**config.mk**
```make
export PLATFORM = asap7
export DESIGN_NAME = ife_block_unpacker
export DESIGN_NICKNAME = d
export VERILOG_FILES = /design/src/rtl/ife_pkg.sv /design/src/rtl/ife_slot_mux.sv /design/src/rtl/ife_block_unpacker.sv
export SDC_FILE = /design/constraint.sdc
export NUM_CORES = 1
export LEC_CHECK = 0
export ABC_CLOCK_PERIOD_IN_PS = 1642
export BUFFER_PORTS_ARGS = -buffer_cell BUFx2_ASAP7_75t_R
export CORE_ASPECT_RATIO = 1.4
export CORE_MARGIN = 1
export CORE_UTILIZATION = 50
export CORNER = TC
export CTS_CLUSTER_SIZE = 25
export DETAILED_ROUTE_END_ITERATION = 7
export PLACE_DENSITY = 0.73
export SLEW_MARGIN = 20
export SYNTH_ARGS = -nofsm -noshare
export SYNTH_HDL_FRONTEND = slang
export SYNTH_SLANG_ARGS = --single-unit
```
**constraint.sdc**
```tcl
# times in ps, capacitances in fF
create_clock -name clk -period 1642 [get_ports clk]
set_input_delay 328.4 -clock clk [delete_from_list [all_inputs] [get_ports clk]]
set_output_delay 328.4 -clock clk [all_outputs]
set_load 2 [all_outputs]
```
**src/rtl/ife_pkg.sv**
```systemverilog
// Shared types and defaults for the IFE block-queue consumers.
// Used by ife_slot_mux and ife_block_unpacker.
package ife_pkg;

    localparam int BLOCK_WIDTH_DEF = 128;
    localparam int INSTR_WIDTH_DEF = 32;

    typedef logic [INSTR_WIDTH_DEF-1:0] instr_t;

    typedef enum logic [0:0] {
        S_EMPTY = 1'b0,
        S_DRAIN = 1'b1
    } unpack_state_e;

    function automatic int slots_f(input int block_width = BLOCK_WIDTH_DEF,
                                   input int instr_width = INSTR_WIDTH_DEF);
        return block_width / instr_width;
    endfunction

endpackage

```
**src/rtl/ife_slot_mux.sv**
```systemverilog
// Combinational selector: picks instruction slot 'slot' out of a block.
// Slot 0 is the least significant INSTR_WIDTH bits.
module ife_slot_mux
    import ife_pkg::*;
#(
    parameter int BLOCK_WIDTH = BLOCK_WIDTH_DEF,
    parameter int INSTR_WIDTH = INSTR_WIDTH_DEF,
    parameter int SLOT_W      = $clog2(slots_f(BLOCK_WIDTH, INSTR_WIDTH))
) (
    input  logic [BLOCK_WIDTH-1:0] blk,
    input  logic [SLOT_W-1:0]      slot,
    output logic [INSTR_WIDTH-1:0] instr
);

    localparam int SLOTS = slots_f(BLOCK_WIDTH, INSTR_WIDTH);

    // NOTE: default assignment first so no path through the loop leaves instr unassigned (no latch).
    always_comb begin
        instr = '0;
        for (int k = 0; k < SLOTS; k++) begin
            if (slot == SLOT_W'(k)) begin
                instr = blk[k*INSTR_WIDTH +: INSTR_WIDTH];
            end
        end
    end

endmodule

```
**src/rtl/ife_block_unpacker.sv**
```systemverilog
// Pops instruction blocks from the show-ahead block queue and issues one slot per cycle.
// Optional macro IFE_SKIP_ZERO_EN: suppress all-zero slots instead of issuing them.
module ife_block_unpacker
    import ife_pkg::*;
#(
    parameter int                   BLOCK_WIDTH = 128,
    parameter int                   INSTR_WIDTH = 32,
    parameter int                   PC_WIDTH    = 64,
    parameter logic [PC_WIDTH-1:0]  RESET_PC    = 64'h0000_0000_8000_0000
) (
    input  logic                                   clk,
    input  logic                                   rst,
    input  logic                                   q_empty,
    input  logic [BLOCK_WIDTH-1:0]                 q_block,
    output logic                                   q_pop,
    input  logic                                   flush,
    input  logic [PC_WIDTH-1:0]                    flush_pc,
    output logic                                   out_valid,
    input  logic                                   out_ready,
    output logic [INSTR_WIDTH-1:0]                 out_instr,
    output logic [PC_WIDTH-1:0]                    out_pc,
    output logic [$clog2(BLOCK_WIDTH/INSTR_WIDTH)-1:0] out_slot
);

    localparam int SLOTS  = slots_f(BLOCK_WIDTH, INSTR_WIDTH);
    localparam int SLOT_W = $clog2(SLOTS);

    localparam logic [0:0] ST_EMPTY = S_EMPTY;
    localparam logic [0:0] ST_DRAIN = S_DRAIN;

    localparam logic [PC_WIDTH-1:0] PC_STEP = PC_WIDTH'(INSTR_WIDTH / 8);
    localparam logic [SLOT_W-1:0]   LAST    = SLOT_W'(SLOTS - 1);

    logic [0:0]             state_q;
    logic [BLOCK_WIDTH-1:0] blk_q;
    logic [SLOT_W-1:0]      slot_q;
    logic [PC_WIDTH-1:0]    pc_q;

    logic [INSTR_WIDTH-1:0] cur_instr;
    logic                   draining;
    logic                   skip;
    logic                   advance;
    logic                   last;
    logic                   load;

    ife_slot_mux #(
        .BLOCK_WIDTH (BLOCK_WIDTH),
        .INSTR_WIDTH (INSTR_WIDTH),
        .SLOT_W      (SLOT_W)
    ) u_slot_mux (
        .blk   (blk_q),
        .slot  (slot_q),
        .instr (cur_instr)
    );

    assign draining = (state_q == ST_DRAIN);
    assign last     = (slot_q == LAST);

`ifdef IFE_SKIP_ZERO_EN
    assign skip = draining && (cur_instr == '0);
`else
    assign skip = 1'b0;
`endif

    // A skipped slot moves the cursor exactly as an accepted one would.
    assign out_valid = draining && !flush && !skip;
    assign advance   = draining && !flush && ((out_valid && out_ready) || skip);

    // The queue head is latched either when idle or when the last slot retires.
    assign load  = !rst && !flush && !q_empty && (!draining || (advance && last));
    assign q_pop = load;

    assign out_instr = draining ? cur_instr : '0;
    assign out_pc    = pc_q;
    assign out_slot  = slot_q;

    // NOTE: all state updates are non-blocking so every register samples pre-edge values.
    always_ff @(posedge clk or posedge rst) begin
        if (rst) begin
            state_q <= ST_EMPTY;
            blk_q   <= '0;
            slot_q  <= '0;
            pc_q    <= RESET_PC;
        end else if (flush) begin
            state_q <= ST_EMPTY;
            slot_q  <= '0;
            pc_q    <= flush_pc;
        end else begin
            if (advance) begin
                pc_q   <= pc_q + PC_STEP;
                slot_q <= last ? '0 : slot_q + SLOT_W'(1);
            end
            if (load) begin
                blk_q   <= q_block;
                slot_q  <= '0;
                state_q <= ST_DRAIN;
            end else if (advance && last) begin
                state_q <= ST_EMPTY;
            end
        end
    end

endmodule

```
==> results of run 1 <==
[cells in the final DEF (no fill, tap or decap), types with 2 or more instances in the layout]
cell type	netlist	routed
BUFx3	2	5
NOR2x1	26	26
XNOR2x2	19	19
AND2x2	20	20
OR3x2	2	2
OAI22x1	4	4
DFFASRHQNx1	195	195
AOI211x1	2	2
INVx5	0	2
BUFx8	0	3
OR5x1	12	12
OR2x2	85	85
BUFx10	0	19
OAI21x1	5	5
NAND2x1	135	135
AO22x1	2	2
NOR3x1	10	10
BUFx2	74	297
OR3x1	31	31
AO21x1	52	52
OA211x2	72	72
INVx3	0	3
OA21x2	170	170
BUFx6f	0	4
INVx1	144	141
AND4x1	4	4
TIEHIx1	1	195
AO32x1	15	15
AND3x1	6	6
OR4x1	28	28
INVx2	0	2
AO221x1	15	15
INVx4	0	4
[cell type report]
type | count | area, um^2
Clock buffer | 23 | 4.37
Clock inverter | 9 | 1.04
Tap cell | 154 | 4.49
Sequential cell | 195 | 73.9
Tie cell | 195 | 8.53
Inverter | 144 | 6.37
Multi-Input combinational cell | 720 | 72.8
Fill cell | 1725 | 117
Timing Repair Buffer | 307 | 23.2
[sequential cells by signal (all words and copies together), names as in the netlist]
| register | cells |
|---|---|
| out_pc | 64 |
| blk_q | 128 |
| out_slot | 2 |
| draining | 1 |
[critical path: cells and delay by family]
kind	cells	cell delay (ps)
simple gates	1	50
buf+inv	5	166
compound gates	1	23
[layer usage]
metal | share of wire [%] | track usage [%] | vias up
M4 | 14 | 5.31 | 145
M2 | 34 | 26.0 | 6680
M5 | 4.2 | 3.80 | 0
M6 | 0 | 0 | 0
M3 | 48 | 22.6 | 906
M7 | 0 | 0 | -
M1 | - | - | 4523
[report_power, final]
part	internal, uW	switching, uW	leakage [uW]	total, uW
Clock	57.1	52.6	0.00740	110
Combinational	53.3	45.2	0.0938	98.6
Sequential	152	15.7	0.0359	168
[metrics by stage]
| stage | hold WS (ps) | power, uW |
|---|---|---|
| CTS | 69.3 | 378 |
| detailed placement | 69.5 | 268 |
| floorplan | 69.7 | 246 |
| global placement | 69.4 | 268 |
| global route | 71.2 | 388 |
| finish | 69.2 | 376 |
[logic make-up after synthesis]
| group | share of synthesized area, % |
|---|---|
| AND/OR/NAND/NOR | 20.9 |
| XOR/XNOR | 2.03 |
| AO/OA/AOI/OAI | 22.9 |
| other | 0.0276 |
| flip-flops | 46.6 |
| buffers and inverters | 7.55 |
[worst paths after layout]
| path | from | to | slack (ps) |
|---|---|---|---|
| max in group asynchronous | rst | blk_q[25] | 1177 |
| worst min register to register | out_pc[1] | out_pc[1] | 69 |
| min in group asynchronous | rst | out_pc[33] | 274 |
| worst max register to register | out_slot[1] | blk_q[75] | 1179 |
| worst min-delay path | out_pc[1] | out_pc[1] | 69 |
| worst max-delay path | out_ready | q_pop | 737 |
==> impl_metrics.env, run 1 <==
export IMPL_area_growth_pct=22.7
export IMPL_synth_ff_type="DFFASRHQNx1"
export IMPL_synth_most_common_cell="DFFASRHQNx1"
export IMPL_final_util_pct=62.4
export IMPL_max_cap_viol_count=0
export IMPL_startpoint_type="primary input"
export IMPL_slew_headroom_pct=20.8
export IMPL_io_pins=297
export IMPL_postLayoutCellArea_um2=195
export IMPL_clock_root_buffer="BUFx4"
export IMPL_finalNetCount=1777
export IMPL_hold_path_depth=2
export IMPL_portBuffers=296
export IMPL_irDropWorstVdd_mv=0.792
export IMPL_pre_cts_ws_ps=732
export IMPL_die_w_um=17.1
export IMPL_drive_above_1_share_pct=44.7
export IMPL_first_global_vias=11127
export IMPL_slew_viol_final=0
export IMPL_cts_resized=0
export IMPL_status="finished clean"
export IMPL_yosys_area_top_type="DFFASRHQNx1"
export IMPL_clk_latency_ps=88
export IMPL_via_count=12254
export IMPL_htree_levels=4
export IMPL_wl_m2_mm=1.31
export IMPL_yosys_warnings=1
export IMPL_critical_path_class="in2out"
export IMPL_max_clock_freq_mhz=1110
export IMPL_synthTopCellsByCount="DFFASRHQNx1 (195), OA21x2 (170), INVx1 (144)"
export IMPL_totalWireLength_mm=3.84
export IMPL_num_antenna_cells=0
export IMPL_drc=0
export IMPL_grt_use_total_pct=11.7
export IMPL_die_y_um=23.1
export IMPL_tritoncts="done"
export IMPL_grt_pass1_wl_mm=5.86
export IMPL_clockBufferDepth=2
export IMPL_postSynth_asyncResetShare_pct=100
export IMPL_fin_ws_ps=737
export IMPL_drt_first_iter_violations=241
export IMPL_synth_area_um2=159
export IMPL_vias_per_cell=7.01
export IMPL_yosysSeqAreaShare_pct=46.6
export IMPL_place_area_um2=189
export IMPL_ys_types=32
export IMPL_post_cts_setup_buffers=0
export IMPL_hold_buffers=0
export IMPL_overflow=0
export IMPL_worst_pin_slew_ps=253
export IMPL_stdcell_count=1747
export IMPL_routed_wl_m4_um=544
export IMPL_gp_congestion=0.579
export IMPL_leakage_uw=0.137
export IMPL_path_clk_slew_ps=19
export IMPL_numCtsBuffers=17
export IMPL_period_share_pct=55.1
export IMPL_r2r_cells=8
export IMPL_cp_slowest_cell="BUFx3"
export IMPL_syn_area_per_cell_um2=0.140
export IMPL_clkSinkCount=195
export IMPL_worstPathArrival_ps=577
export IMPL_std_cell_rows=77
export IMPL_finalHoldViolations=0
export IMPL_endpoint_kind="output port"
export IMPL_cp_cell_sequence="BUFx2, AO21x1, INVx1, OR4x1, INVx2, BUFx3, BUFx2"
export IMPL_period_needed_ps=905
export IMPL_dr_pass1_iters=4
export IMPL_worst_path_most_repeated_cell="BUFx2"
export IMPL_core_area_um2=312
export IMPL_hpwl_mm=2.68
export IMPL_yosysTopAreaCellShare_pct=46.6
export IMPL_slowest_delay_ps=77
export IMPL_dp_cells=1712
export IMPL_initial_utilization_pct=50.9
export IMPL_rsz0062_at_grt="false"
export IMPL_ys_ff_latch=195
export IMPL_die_area_um2=394
export IMPL_setup_tns_ps=0
export IMPL_p_per_area_nw_per_um2=1930
export IMPL_finClkSkew_ps=6.13
export IMPL_finalSetupViolations=0
export IMPL_synth_area_top_cells="DFFASRHQNx1 (47%), OA21x2 (11%), NAND2x1 (7.4%)"
export IMPL_hp_class="reg2reg"
export IMPL_wl_m3_mm=1.83
export IMPL_synthCells=1137
export IMPL_crit_fanout=65
export IMPL_cp_data_required_time_ps=1314
export IMPL_wl_per_cell_um=2.20
export IMPL_final_antenna_net_count=0
export IMPL_grt_max_degree=195
(Power assumes the default switching activity.)
==> inputs of run 2 (changes only) <==
- ABC_CLOCK_PERIOD_IN_PS: 1642 -> 810
- PLACE_DENSITY: 0.73 -> 0.76
- clock period: 1642 -> 810 ps (I/O delays scaled with it)
==> run 2 against run 1 <==
The run now ends with max-slew violations unresolved. Clock-buffer cell count fell by 4. Final area down 0.40%. Wire length did not move. Sequential share of layout area up 0.15 points. Non-clock buffer count down 1. Worst hold slack worse by 0.52 ps. Global-route usage barely moved.
==> impl_metrics.env, run 2 (same netlist as run 1, synthesis figures left out) <==
export IMPL_dp_cells=1714
export IMPL_finalNetCount=1776
export IMPL_wl_m2_mm=1.29
export IMPL_io_pins=297
export IMPL_regMostFlops="blk_q"
export IMPL_area_growth_pct=22.2
export IMPL_grt_max_degree=195
export IMPL_final_common_cell="BUFx2"
export IMPL_critical_path_class="reg2reg"
export IMPL_cts_resized=0
export IMPL_drc=0
export IMPL_p_int_uw=522
export IMPL_num_antenna_cells=0
export IMPL_startpoint_type="register"
export IMPL_gp_congestion=0.552
export IMPL_seq_power_share_pct=45.0
export IMPL_clockBufferDepth=2
export IMPL_status="finished, violations left"
export IMPL_overflow=0
export IMPL_min_from="out_pc[0]"
export IMPL_cp_cell_sequence="BUFx3, NOR2x1, AO21x1, INVx1, OR4x1, BUFx10, NAND2x1, OA21x2"
export IMPL_numCtsBuffers=17
export IMPL_clk_latency_ps=88
export IMPL_worstPathArrival_ps=720
export IMPL_n_fill_cell=1671
export IMPL_hpwl_mm=2.69
export IMPL_drt_first_iter_violations=230
export IMPL_std_cell_rows=77
export IMPL_die_y_um=23.1
export IMPL_combPwrFrac_pct=26.5
export IMPL_portBuffers=296
export IMPL_slowest_delay_ps=88
export IMPL_finalHoldViolations=0
export IMPL_first_global_vias=11367
export IMPL_slew_viol_final=147
export IMPL_post_cts_setup_buffers=0
export IMPL_die_area_um2=394
export IMPL_grt_use_total_pct=11.7
export IMPL_dr_pass1_iters=4
export IMPL_grt_pass1_wl_mm=5.90
export IMPL_drive_above_1_share_pct=44.6
export IMPL_wl_per_cell_um=2.20
export IMPL_cp_slowest_cell="NAND2x1"
export IMPL_initial_utilization_pct=50.9
export IMPL_reg2reg_from="out_slot[1]"
export IMPL_hp_class="reg2reg"
export IMPL_critPathBufInv=3
export IMPL_leakage_uw=0.135
export IMPL_cp_data_required_time_ps=874
export IMPL_crit_fanout=194
export IMPL_vias_per_cell=7.05
export IMPL_final_util_pct=62.2
export IMPL_final_antenna_net_count=0
export IMPL_stdcell_count=1746
export IMPL_irDropWorstVdd_mv=1.47
export IMPL_htree_levels=4
export IMPL_crit_start="out_slot[1]"
export IMPL_period_share_pct=81.0
export IMPL_hold_buffers=0
export IMPL_via_count=12307
export IMPL_setup_tns_ps=0
export IMPL_finClkSkew_ps=6.22
export IMPL_max_cap_viol_count=0
export IMPL_routed_wl_m4_um=553
export IMPL_switching_share_pct=31.1
export IMPL_multi_input_area_um2=72.8
export IMPL_violations="max-slew violations"
export IMPL_path_clk_slew_ps=20
export IMPL_layout_common_cells="BUFx2 (296), DFFASRHQNx1 (195), TIEHIx1 (195)"
export IMPL_largest_reg_flops=128
export IMPL_seqCellArea_um2=73.9
export IMPL_clock_root_buffer="BUFx4"
export IMPL_max_clock_freq_mhz=1520
export IMPL_totalWireLength_mm=3.84
export IMPL_slew_headroom_pct=-147
export IMPL_core_area_um2=312
export IMPL_die_w_um=17.1
export IMPL_clkSinkCount=195
export IMPL_endpoint_kind="register"
export IMPL_rsz0062_at_grt="false"
export IMPL_finalSetupViolations=0
export IMPL_crit_family="simple AND/OR/NAND/NOR gates"
export IMPL_clkPwrFrac_pct=28.6
export IMPL_period_needed_ps=656
export IMPL_tritoncts="done"
export IMPL_p_per_area_nw_per_um2=3900
export IMPL_worst_pin_slew_ps=791
export IMPL_wl_m3_mm=1.85
export IMPL_power_net_switching_uw=235
==> run 2: cell type report <==
class / count / area share (%)
clock buffer: 19 / 1.93
clock inverter: 13 / 0.744
tie: 195 / 4.40
timing repair buffer: 306 / 11.7
tap: 154 / 2.31
inverter: 144 / 3.28
sequential: 195 / 38.1
multi-input combinational: 720 / 37.5
==> run 2: through the flow <==
stage	area (um^2)	power [uW]	setup WS [ps]	hold slack, ps
detailed placement	189	544	300	68.9
floorplan	167	497	276	69.7
CTS	194	757	245	68.8
global placement	189	541	305	69.3
finish	194	757	154	68.7
global route	194	779	207	72.5
==> run 2: power by group through the flow <==
stage / registers [uW] / clock network (uW) / logic, uW
2_1_floorplan: 344 / 0 / 154
3_3_place_gp: 346 / 0 / 195
3_5_place_dp: 347 / 0 / 197
4_1_cts: 341 / 218 / 198
5_1_grt: 343 / 227 / 209
6_report: 341 / 216 / 200
==> run 2: path summary, 6_finish.rpt <==
| path | slack, ps | endpoint | cells past startpoint |
|---|---|---|---|
| worst max-delay path | 154 | blk_q[93] | 8 |
| worst min-delay path | 69 | out_pc[0] | 2 |
| worst max register to register | 154 | blk_q[93] | 8 |
| worst min register to register | 69 | out_pc[0] | 2 |
| max in group asynchronous | 533 | blk_q[5] | 3 |
| min in group asynchronous | 119 | out_pc[63] | 2 |
==> run 2: layer usage <==
| metal | vias up | part of all wire [%] | global-route usage [%] |
|---|---|---|---|
| M7 | - | 0 | 0 |
| M6 | 0 | 0 | 0 |
| M5 | 0 | 4.1 | 3.75 |
| M4 | 145 | 14 | 5.54 |
| M3 | 908 | 48 | 22.8 |
| M2 | 6733 | 34 | 25.8 |
| M1 | 4521 | - | - |
==> run 2: worst register-to-register path, stage by stage, from the launching register on <==
cell and delay, ps:
DFFASRHQNx1 62, BUFx3 47, NOR2x1 28, AO21x1 27, INVx1 9, OR4x1 48, BUFx10 44, NAND2x1 334
OA21x2 35
==> inputs of run 3 (changes only) <==
- ABC_CLOCK_PERIOD_IN_PS: 810 -> 570
- clock period: 810 -> 570 ps (I/O delays scaled with it)
==> run 3 against run 2 <==
The run still ends with max-slew violations unresolved. Utilization up 0.34 points. Setup slack worse by 130 ps. Critical path depth down 4. Via count up 0.47%. Non-clock buffer count up 1. Power up 44%. Combinational power up 44%. Critical path type is now reg2out.
==> impl_metrics.env, run 3 (same netlist as run 1, synthesis figures left out) <==
export IMPL_hold_buffers=0
export IMPL_tritoncts="done"
export IMPL_first_global_vias=11333
export IMPL_initial_utilization_pct=50.9
export IMPL_regMostFlops="blk_q"
export IMPL_rsz0062_at_grt="false"
export IMPL_drt_first_iter_violations=276
export IMPL_area_growth_pct=22.9
export IMPL_violations="max-slew violations"
export IMPL_setup_tns_ps=0
export IMPL_cp_slowest_cell="OA211x2"
export IMPL_die_y_um=23.1
export IMPL_drive_above_1_share_pct=44.7
export IMPL_vias_per_cell=7.08
export IMPL_std_cell_rows=77
export IMPL_irDropWorstVdd_mv=1.97
export IMPL_clk_latency_ps=88
export IMPL_period_needed_ps=550
export IMPL_layout_common_cells="BUFx2 (297), DFFASRHQNx1 (195), TIEHIx1 (195)"
export IMPL_via_count=12365
export IMPL_htree_levels=4
export IMPL_final_common_cell="BUFx2"
export IMPL_slew_viol_final=42
export IMPL_slowest_delay_ps=87
export IMPL_max_cap_viol_count=0
export IMPL_finalNetCount=1777
export IMPL_slew_headroom_pct=-6.81
export IMPL_startpoint_type="register"
export IMPL_postLayoutCellArea_um2=195
export IMPL_io_pins=297
export IMPL_critPathBufInv=2
export IMPL_hp_class="in2reg"
export IMPL_num_antenna_cells=0
export IMPL_max_clock_freq_mhz=1820
export IMPL_die_w_um=17.1
export IMPL_period_share_pct=96.5
export IMPL_crit_family="compound AO/OA/AOI/OAI gates"
export IMPL_path_clk_slew_ps=19
export IMPL_numCtsBuffers=17
export IMPL_n_fill_cell=1684
export IMPL_wl_per_cell_um=2.23
export IMPL_finalSetupViolations=0
export IMPL_grt_use_total_pct=11.9
export IMPL_place_area_um2=189
export IMPL_leakage_uw=0.138
export IMPL_crit_fanout=130
export IMPL_gp_congestion=0.560
export IMPL_multi_input_area_um2=72.8
export IMPL_cp_cell_sequence="BUFx6f, OA211x2, OA21x2, BUFx2"
export IMPL_worst_pin_slew_ps=342
export IMPL_critical_path_class="reg2out"
export IMPL_status="finished, violations left"
export IMPL_die_area_um2=394
export IMPL_totalWireLength_mm=3.90
export IMPL_post_cts_setup_buffers=0
export IMPL_finClkSkew_ps=6.29
export IMPL_grt_pass1_wl_mm=5.96
export IMPL_cp_data_required_time_ps=456
export IMPL_dp_cells=1713
export IMPL_drc=0
export IMPL_worstPathArrival_ps=436
export IMPL_largest_reg_flops=128
export IMPL_stdcell_count=1747
export IMPL_dr_pass1_iters=5
export IMPL_endpoint_kind="output port"
export IMPL_overflow=0
export IMPL_clkSinkCount=195
export IMPL_seqCellArea_um2=73.9
export IMPL_grt_max_degree=195
export IMPL_p_per_area_nw_per_um2=5580
export IMPL_finalHoldViolations=0
export IMPL_portBuffers=296
export IMPL_final_antenna_net_count=0
export IMPL_hpwl_mm=2.79
export IMPL_clockBufferDepth=2
export IMPL_clock_root_buffer="BUFx4"
export IMPL_core_area_um2=312
[run 3: cell types whose count changed in the layout (fill, tap and decap cells not counted), sizes merged]
cell / delta
INV: -4
BUF: +5
[run 3: report_power, final]
part	total (uW)	switching [uW]	internal (uW)	leakage, uW
Combinational	288	133	154	0.0946
Clock	316	152	164	0.00739
Sequential	484	45.5	438	0.0359
Total	1090	330	757	0.138
[run 3: worst paths after layout]
path                             start            end  slack (ps)  cells after the start
setup / recovery           out_slot[0]  out_instr[26]          20                      4
hold / removal             flush_pc[6]      out_pc[6]          45                      2
setup reg to reg           out_slot[1]      blk_q[85]          90                      9
hold reg to reg              out_pc[1]      out_pc[1]          69                      2
max in group asynchronous          rst      blk_q[45]         334                      3
min in group asynchronous          rst     out_pc[28]          61                      2
[run 3: timing repair]
action | in CTS | in global routing
endpoints found under the setup margin | 0 | 32
endpoints found under the hold margin | 0 | 0
gates resized for setup | 0 | 1
[run 3: final cells by class]
class                           instances  area share (%)
Sequential cell                       195            37.9
Multi-Input combinational cell        720            37.3
Timing Repair Buffer                  307            12.1
Tie cell                              195            4.37
Inverter                              144            3.27
Tap cell                              154            2.30
Clock buffer                           23            2.24
Clock inverter                          9           0.523
[run 3: routing by layer]
metal | vias up | wire length [um] | GRT usage [%]
M7 | - | 0 | 0
M2 | 6744 | 1300 | 25.8
M3 | 950 | 1870 | 23.4
M5 | 2 | 161 | 3.89
M4 | 144 | 560 | 5.55
M6 | 2 | 0 | 0
M1 | 4523 | - | -
[run 3: worst register-to-register path: cells and delay by family, from the launching register on]
family                 cells  stage delay [ps]
AND/OR/NAND/NOR            3              166
buffers and inverters      4              134
AO/OA/AOI/OAI              2               57
flip-flops                 1              105
[run 3: through the flow]
step | setup slack (ps) | hold WS, ps | util (%) | power (uW)
2_1_floorplan | 84.3 | 69.7 | - | 707
3_3_place_gp | 108 | 69.8 | 60.5 | 774
3_5_place_dp | 99.8 | 69.9 | 60.5 | 776
4_1_cts | 4.62 | 42.1 | 62.2 | 1090
5_1_grt | 41.7 | 38.8 | 62.5 | 1120
6_report | 19.7 | 44.5 | 62.5 | 1090
